## src/rtl/fifo_wr_arbiter.sv

```systemverilog
// Round-robin arbiter sharing one FIFO write port among NREQ producers, up to BURST writes per grant.
// Latency: first write one cycle after arbitration; backpressure: fifo_full stalls the burst without ending it.
module fifo_wr_arbiter #(
  parameter int WIDTH = 8,
  parameter int NREQ  = 4,
  parameter int BURST = 4
) (
  input  logic                  clk,
  input  logic                  rst,
  input  logic [NREQ-1:0]       req,
  input  logic [NREQ*WIDTH-1:0] din,
  output logic [NREQ-1:0]       ack,
  output logic [NREQ-1:0]       grant,
  input  logic                  fifo_full,
  output logic                  fifo_wen,
  output logic [WIDTH-1:0]      fifo_din
);

  localparam int IW = (NREQ > 1) ? $clog2(NREQ) : 1;
  localparam int CW = $clog2(BURST + 1);

  typedef enum logic {S_IDLE, S_GRANT} state_t;

  state_t        r_state;
  logic [IW-1:0] r_owner;
  logic [IW-1:0] r_last;
  logic [CW-1:0] r_cnt;

  logic          w_pick_vld;
  logic [IW-1:0] w_pick_idx;
  logic          w_own_req;
  logic          w_wen;
  int            w_t;

  // Walk from last+NREQ down to last+1 so the nearest requester after last wins.
  always_comb begin
    w_pick_vld = 1'b0;
    w_pick_idx = '0;
    w_t        = 0;
    for (int k = NREQ; k >= 1; k--) begin
      w_t = int'(r_last) + k;
      if (w_t >= NREQ) w_t = w_t - NREQ;
      if (req[w_t]) begin
        w_pick_vld = 1'b1;
        w_pick_idx = IW'(w_t);
      end
    end
  end

  assign w_own_req = req[r_owner];
  assign w_wen     = (r_state == S_GRANT) && w_own_req && !fifo_full;
  assign fifo_wen  = w_wen;

  always_comb begin
    grant    = '0;
    fifo_din = '0;
    if (r_state == S_GRANT) begin
      grant[r_owner] = 1'b1;
      fifo_din       = din[r_owner*WIDTH +: WIDTH];
    end
  end

  assign ack = grant & {NREQ{w_wen}};

  always_ff @(posedge clk or posedge rst) begin
    if (rst) begin
      r_state <= S_IDLE;
      r_owner <= '0;
      r_last  <= IW'(NREQ - 1);
      r_cnt   <= '0;
    end else begin
      case (r_state)
        S_IDLE: begin
          if (w_pick_vld) begin
            r_owner <= w_pick_idx;
            r_last  <= w_pick_idx;
            r_cnt   <= '0;
            r_state <= S_GRANT;
          end
        end
        S_GRANT: begin
          if (!w_own_req) begin
            r_state <= S_IDLE;
          end else if (w_wen) begin
            r_cnt <= r_cnt + 1'b1;
            if (r_cnt == CW'(BURST - 1)) r_state <= S_IDLE;
          end
        end
        default: r_state <= S_IDLE;
      endcase
    end
  end

endmodule

```

## config.mk

```make
export PLATFORM = asap7
export DESIGN_NAME = fifo_wr_arbiter
export DESIGN_NICKNAME = d
export VERILOG_FILES = /design/src/rtl/fifo_wr_arbiter.sv
export SDC_FILE = /design/constraint.sdc
export NUM_CORES = 1
export LEC_CHECK = 0
export BUFFER_PORTS_ARGS = -buffer_cell BUFx4_ASAP7_75t_R
export CAP_MARGIN = 20
export CORE_MARGIN = 1.5
export CORE_UTILIZATION = 33
export CORNER = TC
export CTS_CLUSTER_SIZE = 28
export DETAILED_ROUTE_END_ITERATION = 10
export PLACE_DENSITY = 0.69
export REMOVE_ABC_BUFFERS = 1
export SLEW_MARGIN = 40
export SYNTH_ARGS = -nofsm -noshare
export SYNTH_HDL_FRONTEND = slang
export SYNTH_SLANG_ARGS = --single-unit
```

## constraint.sdc

```tcl
# times in ps, capacitances in fF
create_clock -name clk -period 610 [get_ports clk]
set_input_delay 30.5 -clock clk [delete_from_list [all_inputs] [get_ports clk]]
set_output_delay 30.5 -clock clk [all_outputs]
set_load 10 [all_outputs]
```

Word-level counts from Yosys, hierarchy flattened
Index checks and enable logic that the tools add are counted.
- register bits: 8
- latch bits: 0
- memory bits (writable): 0
- bits in read-only memories: 0
- input port bits: 39
- output and inout port bits: 17
- word-level logic and storage cells: 75
- memories: 0
- $add $sub $neg: 9
- multiply operators: 0
- div/mod/pow operators: 0
- $lt $le $gt $ge: 10
- eq/ne operators: 4
- shift operators: 1
- muxes and demuxes: 39
- bitwise operators: 2
- reductions and logical operators: 6
- operators by type and width (operator ; count):
    32-bit by 4-bit less-than comparator with 1-bit output (second input constant) ; 4
    32-bit 2-to-1 mux ; 4
    32-bit by 6-bit variable part select with 8-bit output ; 1
    1-bit 2-to-1 mux ; 18
    3-bit by 3-bit subtractor with 4-bit output (second input constant) ; 3
    1-bit binary-select mux with 2-bit select ; 5
    3-bit >= comparator (second input constant) ; 3
    3-bit 2-to-1 mux ; 3
    2-bit 2-to-1 mux ; 4
    8-bit 2-to-1 mux ; 1
    2-bit by 2-bit adder with 3-bit output (second input constant) ; 2
    3-bit case mux with 2 select lines ; 1
    4-bit by 3-bit subtractor with 5-bit output (second input constant) ; 1
    2-bit by 3-bit adder with 4-bit output (second input constant) ; 1
    4-bit bitwise AND ; 1
    4-bit by 3-bit >= comparator with 1-bit output (second input constant) ; 1
    4-bit 2-to-1 mux ; 1
    2-bit by 1-bit != test with 1-bit output (second input constant) ; 2
    2-bit by 1-bit adder with 3-bit output (second input constant) ; 1
    3-bit by 1-bit adder with 3-bit output (second input constant) ; 1
    3-bit by 2-bit == test with 1-bit output (second input constant) ; 1
    1-bit logical AND ; 3
    2-bit by 3-bit less-than comparator with 1-bit output (second input constant) ; 1
    3-bit AND reduction ; 1
    7 further kinds ; 7

Longest topological paths before layout
Gate-level depths: netlist of the first run.
- depth in word-level cells: 12
- gate-level depth with buffers: 7
- gate-level depth less buffers: 5

Least setup slack after synthesis of the first run
OpenSTA, ideal clock, no wires.
- path type: register to output
- from: register r_owner[1]
- to: output fifo_din[0]
- arrival time: 234.4 ps
- slack: 345.1 ps
- stages on the path, launching flop included: 6
- path buffers: 2
- cell sequence: DFFASRHQNx1 BUFx2 BUFx2 AND2x2 AO21x1 OA211x2
- word-level cells in the longest chain between the ends: 2
- ends and longest elaborated chain (element ; line ; text):
    start: declaration ; 25 ; logic [IW-1:0] r_owner;
    start signal: assignment ; 75 ; r_owner <= w_pick_idx;
    32-bit by 6-bit variable part select with 8-bit output ; 59 ; fifo_din = din[r_owner*WIDTH +: WIDTH];
    8-bit 2-to-1 mux ; 57 ; if (r_state == S_GRANT) begin
    end: declaration ; 16 ; output logic [WIDTH-1:0] fifo_din
Every way passes these cells.

Worst setup path after layout of the first run
- from: register r_owner[1]
- to: output fifo_din[3]
The elaborated chain is that of the path after synthesis.

==> impl_metrics.json, run 1 <==
{
  "status": "finished clean",
  "internal-power_mw": 0.115,
  "cts.sinks": 8,
  "grt_use_m4_pct": 5.79,
  "path_class": "reg2out",
  "root_buffer": "BUFx2",
  "stdcell_count": 229,
  "cts_setup_buffers": 0,
  "finalSetupTns_ps": 0,
  "p_seq_share_pct": 19.1,
  "synth_seq_cells": 8,
  "placed_cell_area_um2": 20.3,
  "worstPathMaxFanout": 25,
  "first_global_vias": 1349,
  "clock_power_share_pct": 4.2,
  "rsz0062_at_grt": "no",
  "slowest_stage": "DFFASRHQNx1",
  "critical_path.top_delay_family": "buffers and inverters",
  "wl_per_cell_um": 1.74,
  "die_h_um": 9.51,
  "worstPathRequired_ps": 580,
  "fin_skew_ps": 2.09,
  "htree_levels": 1,
  "dpl.hpwl_um": 334,
  "drc_errors": 0,
  "p_comb_share_pct": 76.8,
  "cts_resized": 0,
  "syn_to_final_growth_pct": 46.6,
  "grt-busiest-layer": "M2",
  "final_core_util_pct": 50.9,
  "ys_seq_area_share_pct": 21.7,
  "max_freq_mhz": 2290,
  "syn_inst": 129,
  "core_area_um2": 40.2,
  "rr_worst_depth": 5,
  "cts_buffer_depth": 2,
  "synth.distinct_cells": 27,
  "dr.pass1.iters": 2,
  "antenna_cells": 0,
  "postRouteWirelength_um": 399,
  "crit_start": "r_owner[1]",
  "yosys_warnings": 1,
  "finalMaxSlewViolations": 0,
  "vias": 1358,
  "switching_share_pct": 52.9,
  "hold_violations": 0,
  "fin_area_um2": 20.5,
  "cap_violations": 0,
  "r2r_start": "r_owner[1]",
  "powerDensity_nw_per_um2": 11900,
  "final_cell_mix": "55 x BUFx4, 26 x AO21x1, 21 x AND2x2",
  "dieArea_um2": 90.4,
  "nets": 224,
  "cp_num_cells": 5,
  "via_per_inst": 5.93,
  "drive_gt1_share_pct": 56.8,
  "ir_drop_uv": 3150,
  "cp-start-kind": "register",
  "worst_pin_slew_ps": 163,
  "cts_tree": "done",
  "crit_chain": "INVx1, AO21x1, OR2x2, OA211x2, BUFx4",
  "max_slew_margin_pct": 49.0,
  "post-place-cells": 226,
  "post-route-period-util_pct": 71.6,
  "ios": 56,
  "fin_crit_ps": 437,
  "hold_path_class": "in2async",
  "port_buffers": 55,
  "slowest_delay_ps": 125,
  "arrival_ps": 406,
  "syn-cell-area_um2": 14.0,
  "dominantRegCellSynth": "DFFASRHQNx1",
  "path_clk_slew_ps": 16,
  "initialDrtViolationCount": 66,
  "grt_use_m3_pct": 9.51,
  "initial_core_util_pct": 34.7,
  "cp-end-kind": "output pin",
  "grt_start_max_net_pins": 26,
  "fp-row-count": 23,
  "p_leak_nw": 17.3,
  "grtUsagem2_pct": 9.98,
  "grt-ovfl-total": 0,
  "setup_viol": 0,
  "layout_commonest_cell": "BUFx4",
  "grt.total_usage_pct": 5.48,
  "p_sw_mw": 0.129,
  "clkLatencyLatePin_ps": 37,
  "synthArstFlopShare_pct": 100,
  "postCtsHoldBufs": 0,
  "grt_pass1_wl_um": 623,
  "worst-path-buf-inv": 2,
  "cts_buffers": 3,
  "avgSynthCellArea_um2": 0.108,
  "place_congestion": 0.523,
  "die_w_um": 9.51,
  "ant_nets": 0
}
[metrics by stage]
| stage | setup slack [ps] | total power, mW | hold WS [ps] |
|---|---|---|---|
| final | 173 | 0.245 | 13.4 |
| after global routing | 157 | 0.253 | 15.1 |
| after CTS | 173 | 0.246 | 13.2 |
| after detailed placement | 216 | 0.235 | 56.6 |
| after global placement | 225 | 0.233 | 55.8 |
| after floorplan | 255 | 0.190 | 27.3 |
[cells in the mapped netlist (2+ instances only)]
master       number  area share [%]
AO21x1           26              16
OR2x2             8             5.0
AND3x1           10             6.3
OA211x2           8             6.7
AND2x2           21              13
NOR2x1            4             2.5
OA21x2            2             1.5
OAI21x1           4             3.3
DFFASRHQNx1       8              22
BUFx6f            2             2.1
INVx1            11             3.4
BUFx2             8             4.2
AOI21x1           3             2.5
[sequential cells by signal, indices dropped and copies added, names as in the netlist]
register / cells
r_cnt: 3
r_last: 2
r_owner: 2
r_state: 1
[power groups by stage]
stage / combinational (mW) / sequential, mW / clock, mW
6_report: 0.188 / 0.0466 / 0.0102
3_5_place_dp: 0.188 / 0.0469 / 0
5_1_grt: 0.194 / 0.0481 / 0.0109
4_1_cts: 0.189 / 0.0467 / 0.0105
2_1_floorplan: 0.146 / 0.0432 / 0
3_3_place_gp: 0.187 / 0.0463 / 0
[worst paths after layout]
kind                       slack [ps]          end
min in group clk                   40   r_owner[0]
min                                13     r_cnt[0]
max reg2reg                       233     r_cnt[1]
min reg2reg                        73    r_last[1]
max in group asynchronous         554    r_last[0]
max                               173  fifo_din[3]
[per-layer routing]
| metal | part of all wire, % | wire (µm) |
|---|---|---|
| M7 | 0 | 0 |
| M6 | 0 | 0 |
| M5 | 6.3 | 25 |
| M2 | 33 | 130 |
| M4 | 20 | 78 |
| M3 | 41 | 165 |
[area by class of cell]
cell class              count  area (µm²)
clock buffers               3       0.219
fillers                   236        19.7
inverters                  13       0.627
multi-input cells          96        9.32
flip-flops and latches      8        3.03
well taps                  46        1.34
tie cells                   8       0.350
repair buffers             55        5.61
[logic make-up (layout without fill, tap and decap cells)]
kind of cell | count (synthesis) | in the layout | share of synthesized area (%)
AND/OR/NAND/NOR | 48 | 48 | 31.1
other | 1 | 8 | 0.313
flip-flops | 8 | 8 | 21.7
AO/OA/AOI/OAI | 48 | 48 | 35.6
buffers and inverters | 24 | 71 | 11.4
(Power assumes the default switching activity.)
==> run 2: changes to the inputs <==
==> constraint.sdc (replaced) <==
# times in ps, capacitances in fF
create_clock -name clk -period 452 [get_ports clk]
set_input_delay 22.6 -clock clk [delete_from_list [all_inputs] [get_ports clk]]
set_output_delay 22.6 -clock clk [all_outputs]
set_load 10 [all_outputs]
==> run 2 against run 1 <==
Final area increased by 0.43%. Critical endpoint is now fifo_din[6]. Worst setup slack worse by 81 ps. Count of clock-buffer cells in the layout stayed put. Sequential cell count is the same. Sequential power is 17% higher. Non-clock buffer count grew 1. Die area stayed put. Combinational power grew 40%. Hold slack worse by 7.4 ps. Clock power increased by 32%. Critical path type unchanged. Largest power group unchanged.
==> impl_metrics.json, run 2 (synthesized netlist as in run 1, its figures left out) <==
{
  "fin_crit_ps": 360,
  "syn_to_final_growth_pct": 47.2,
  "max_freq_mhz": 2780,
  "grt_start_max_net_pins": 26,
  "hold_path_class": "in2async",
  "fill_cells": 233,
  "setup_viol": 0,
  "p_seq_share_pct": 16.5,
  "slowest_delay_ps": 66,
  "cp-start-kind": "register",
  "initialDrtViolationCount": 20,
  "dpl.hpwl_um": 330,
  "whs_ps": 6.01,
  "setup_ws_ps": 91.7,
  "core_area_um2": 40.2,
  "via_per_inst": 5.78,
  "place_congestion": 0.515,
  "internal-power_mw": 0.156,
  "ios": 56,
  "worst-path-buf-inv": 3,
  "p_sw_mw": 0.174,
  "grt_pass1_wl_um": 635,
  "r2r_start": "r_owner[0]",
  "antenna_cells": 0,
  "root_buffer": "BUFx2",
  "dr_wl_m4_um": 73,
  "crit_start": "r_owner[1]",
  "die_w_um": 9.51,
  "crit_end": "fifo_din[6]",
  "rr_endpoint": "r_cnt[1]",
  "p_comb_share_pct": 79.4,
  "path_class": "reg2out",
  "m2_length_um": 132,
  "port_buffers": 55,
  "cts_resized": 0,
  "post-route-period-util_pct": 79.7,
  "powerDensity_nw_per_um2": 16100,
  "initial_core_util_pct": 34.7,
  "cts_tree": "done",
  "placed_cell_area_um2": 20.4,
  "m3_length_um": 165,
  "regMostFlops": "r_cnt",
  "clock_power_share_pct": 4.1,
  "arrival_ps": 338,
  "fin_skew_ps": 2.20,
  "die_h_um": 9.51,
  "largest_register_ffs": 3,
  "cap_violations": 0,
  "drive_gt1_share_pct": 57.1,
  "multi_input_area_um2": 9.32,
  "reg_top3": "r_cnt (3), r_last (2), r_owner (2)",
  "rsz0062_at_grt": "no",
  "worstPathMaxFanout": 25,
  "nets": 225,
  "place_ws_ps": 133,
  "path_clk_slew_ps": 16,
  "layout_commonest_cell": "BUFx4",
  "crit_chain": "BUFx3, INVx1, AO21x1, OR2x2, OA211x2, BUFx4",
  "dr.pass1.iters": 2,
  "fp-row-count": 23,
  "rr_worst_depth": 5,
  "cp_num_cells": 6,
  "status": "finished clean",
  "postRouteWirelength_um": 396,
  "grt.total_usage_pct": 5.55,
  "max_slew_margin_pct": 57.3,
  "wl_per_cell_um": 1.72,
  "final_cell_mix": "55 x BUFx4, 26 x AO21x1, 21 x AND2x2",
  "cts_buffers": 3,
  "ant_nets": 0,
  "cts.sinks": 8,
  "critical_path.top_delay_family": "buffers and inverters",
  "finalSetupTns_ps": 0,
  "p_leak_nw": 17.4,
  "worstPathRequired_ps": 429,
  "postCtsHoldBufs": 0,
  "cts_buffer_depth": 2,
  "fin_area_um2": 20.6,
  "vias": 1330,
  "cp-end-kind": "output pin",
  "hold_violations": 0,
  "drc_errors": 0,
  "cts_setup_buffers": 0,
  "switching_share_pct": 52.7,
  "slowest_stage": "INVx1",
  "seq_area_um2": 3.03,
  "r2r_slack_ps": 135,
  "clkLatencyLatePin_ps": 37,
  "finalMaxSlewViolations": 0,
  "dieArea_um2": 90.4,
  "ir_drop_uv": 4140,
  "power_mw": 0.331,
  "htree_levels": 1,
  "first_global_vias": 1348,
  "grt-ovfl-total": 0,
  "worst_pin_slew_ps": 137
}
[run 2: worst register-to-register path, stage delays in order (launching register included)]
cell,delay (ps)
DFFASRHQNx1,102
INVx1,67
AND3x2,46
AO22x2,35
AND3x1,27
AO221x2,22
[run 2: area by class of cell]
cell class	instances	share of cell area, %
clock buffers	3	1.06
flip-flops and latches	8	14.7
tie cells	8	1.70
multi-input cells	96	45.3
repair buffers	56	27.7
inverters	13	3.05
well taps	46	6.52
[run 2: power groups by stage]
stage | Combinational, mW | Sequential [mW] | Clock, mW
finish | 0.263 | 0.0544 | 0.0135
global route | 0.274 | 0.0564 | 0.0145
CTS | 0.265 | 0.0550 | 0.0140
detailed placement | 0.265 | 0.0552 | 0
global placement | 0.261 | 0.0545 | 0
floorplan | 0.197 | 0.0583 | 0
[run 2: how the worst min path moves through the flow]
stage | startpoint | to | cells after the start
after global placement | rst | r_cnt[0] | 2
after floorplan | rst | r_cnt[0] | 1
after global routing | rst | r_state | 2
after detailed placement | rst | r_cnt[0] | 2
after CTS | rst | r_cnt[1] | 2
final | rst | r_state | 2
[run 2: metal layers]
metal	part of all wire (%)	track usage, %
M2	33	10.8
M3	42	9.30
M4	18	5.57
M5	6.3	2.03
M6	0	0
M7	0	0
[run 2: per-stage QoR]
stage	std cells	util, %
5_1_grt	230	51.2
6_report	230	51.2
3_5_place_dp	227	50.6
4_1_cts	230	51.2
2_1_floorplan	125	-
3_3_place_gp	227	50.6
==> run 3: changes to the inputs <==
==> constraint.sdc (replaced) <==
# times in ps, capacitances in fF
create_clock -name clk -period 362 [get_ports clk]
set_input_delay 18.1 -clock clk [delete_from_list [all_inputs] [get_ports clk]]
set_output_delay 18.1 -clock clk [all_outputs]
set_load 10 [all_outputs]
==> run 3 against run 2 <==
Cell count is 0.43% higher. Critical path depth stayed put. Sequential cell count stayed put. Sequential power is 14% higher. Count of clock-buffer cells in the layout stayed put. Clock skew is 0.35 ps lower. Routed wire length is 1.5% lower. Register-to-register slack worse by 41 ps. Power is 26% higher. Largest cell class unchanged. Largest power group unchanged.
==> impl_metrics.json, run 3 (synthesized netlist as in run 1, its figures left out) <==
{
  "status": "finished clean",
  "cp-end-kind": "output pin",
  "drc_errors": 0,
  "arrival_ps": 291,
  "cts_resized": 0,
  "post-route-period-util_pct": 85.3,
  "drive_gt1_share_pct": 57.3,
  "worst-path-buf-inv": 2,
  "worst_pin_slew_ps": 134,
  "highest_layer": "M5",
  "crit_chain": "BUFx3, AND2x2, AO21x1, OR2x2, OA211x2, BUFx4",
  "p_leak_nw": 17.5,
  "worstPathMaxFanout": 24,
  "grt_start_max_net_pins": 25,
  "m3_length_um": 165,
  "cts_buffer_depth": 2,
  "fin_skew_ps": 1.85,
  "stdcell_count": 231,
  "nets": 226,
  "setup_viol": 0,
  "hold_violations": 0,
  "htree_levels": 1,
  "finalSetupTns_ps": 0,
  "final_cell_mix": "55 x BUFx4, 26 x AO21x1, 21 x AND2x2",
  "worstPathRequired_ps": 344,
  "dr_wl_m4_um": 65,
  "port_buffers": 55,
  "dpl.hpwl_um": 329,
  "ant_nets": 0,
  "root_buffer": "BUFx2",
  "die_w_um": 9.51,
  "via_per_inst": 5.80,
  "cp-start-kind": "register",
  "fin_crit_ps": 309,
  "m2_length_um": 133,
  "dr.pass1.iters": 2,
  "regMostFlops": "r_cnt",
  "fill_cells": 257,
  "cap_violations": 0,
  "hold_path_class": "in2async",
  "vias": 1339,
  "cts_tree": "done",
  "antenna_cells": 0,
  "clkLatencyLatePin_ps": 38,
  "rsz0062_at_grt": "no",
  "postCtsHoldBufs": 0,
  "post-place-cells": 228,
  "slowest_delay_ps": 61,
  "grt.total_usage_pct": 5.35,
  "wl_per_cell_um": 1.69,
  "powerDensity_nw_per_um2": 20100,
  "core_area_um2": 40.2,
  "critical_path.top_delay_family": "buffers and inverters",
  "first_global_vias": 1336,
  "fp-row-count": 23,
  "grt_pass1_wl_um": 621,
  "path_clk_slew_ps": 16,
  "reg_top3": "r_cnt (3), r_last (2), r_owner (2)",
  "path_class": "reg2out",
  "dieArea_um2": 90.4,
  "initialDrtViolationCount": 20,
  "place_congestion": 0.506,
  "syn_to_final_growth_pct": 47.9,
  "cts.sinks": 8,
  "layout_commonest_cell": "BUFx4",
  "initial_core_util_pct": 34.7,
  "largest_register_ffs": 3,
  "max_freq_mhz": 3240,
  "cts_buffers": 3,
  "die_h_um": 9.51,
  "cts_setup_buffers": 0,
  "grt-ovfl-total": 0,
  "slowest_stage": "DFFASRHQNx1",
  "postRouteWirelength_um": 390,
  "max_slew_margin_pct": 58.1,
  "ios": 56,
  "finalMaxSlewViolations": 0,
  "ir_drop_uv": 5470
}
==> run 3: cell types whose count changed in the layout (fill, tap and decap cells not counted), sizes merged <==
cell,before,now
BUF,59,60
==> run 3: layer usage <==
metal / vias to the layer above / global-route usage, %
M7: - / 0
M6: 0 / 0
M5: 0 / 2.17
M4: 23 / 4.84
M3: 90 / 9.68
M2: 682 / 9.83
M1: 544 / -
==> run 3: layout make-up <==
class / count / area (µm²) / share of cell area (%)
multi-input combinational: 96 / 9.32 / 45.1
timing repair buffer: 57 / 5.79 / 28.0
sequential: 8 / 3.03 / 14.7
tap: 46 / 1.34 / 6.49
inverter: 13 / 0.627 / 3.03
tie: 8 / 0.350 / 1.69
clock buffer: 3 / 0.219 / 1.06
==> run 3: worst paths after layout <==
check | from | end | slack (ps) | cells after the start
setup / recovery | r_owner[1] | fifo_din[7] | 53 | 6
hold / removal | rst | r_cnt[2] | 1 | 2
setup reg to reg | r_state | r_cnt[1] | 94 | 5
hold reg to reg | r_last[1] | r_last[1] | 73 | 1
max in group asynchronous | rst | r_last[0] | 319 | 2
min in group clk | req[0] | r_last[0] | 29 | 4
==> run 3: power breakdown <==
part	internal, mW	switching [mW]	leakage, nW	total [mW]
clock	0.00849	0.00900	0.205	0.0175
combinational	0.146	0.190	15.9	0.336
sequential	0.0427	0.0193	1.36	0.0620
==> run 3: stage by stage <==
stage | hold WS (ps) | power, mW | utilization [%] | area (µm²) | setup slack, ps
2_1_floorplan | 14.9 | 0.319 | - | 13.3 | 7.30
3_3_place_gp | 44.2 | 0.398 | 50.8 | 20.5 | 98.9
3_5_place_dp | 44.7 | 0.401 | 50.8 | 20.5 | 94.6
4_1_cts | 2.03 | 0.419 | 51.4 | 20.7 | 53.1
5_1_grt | 2.53 | 0.431 | 51.4 | 20.7 | 45.4
6_report | 1.37 | 0.415 | 51.4 | 20.7 | 53.1
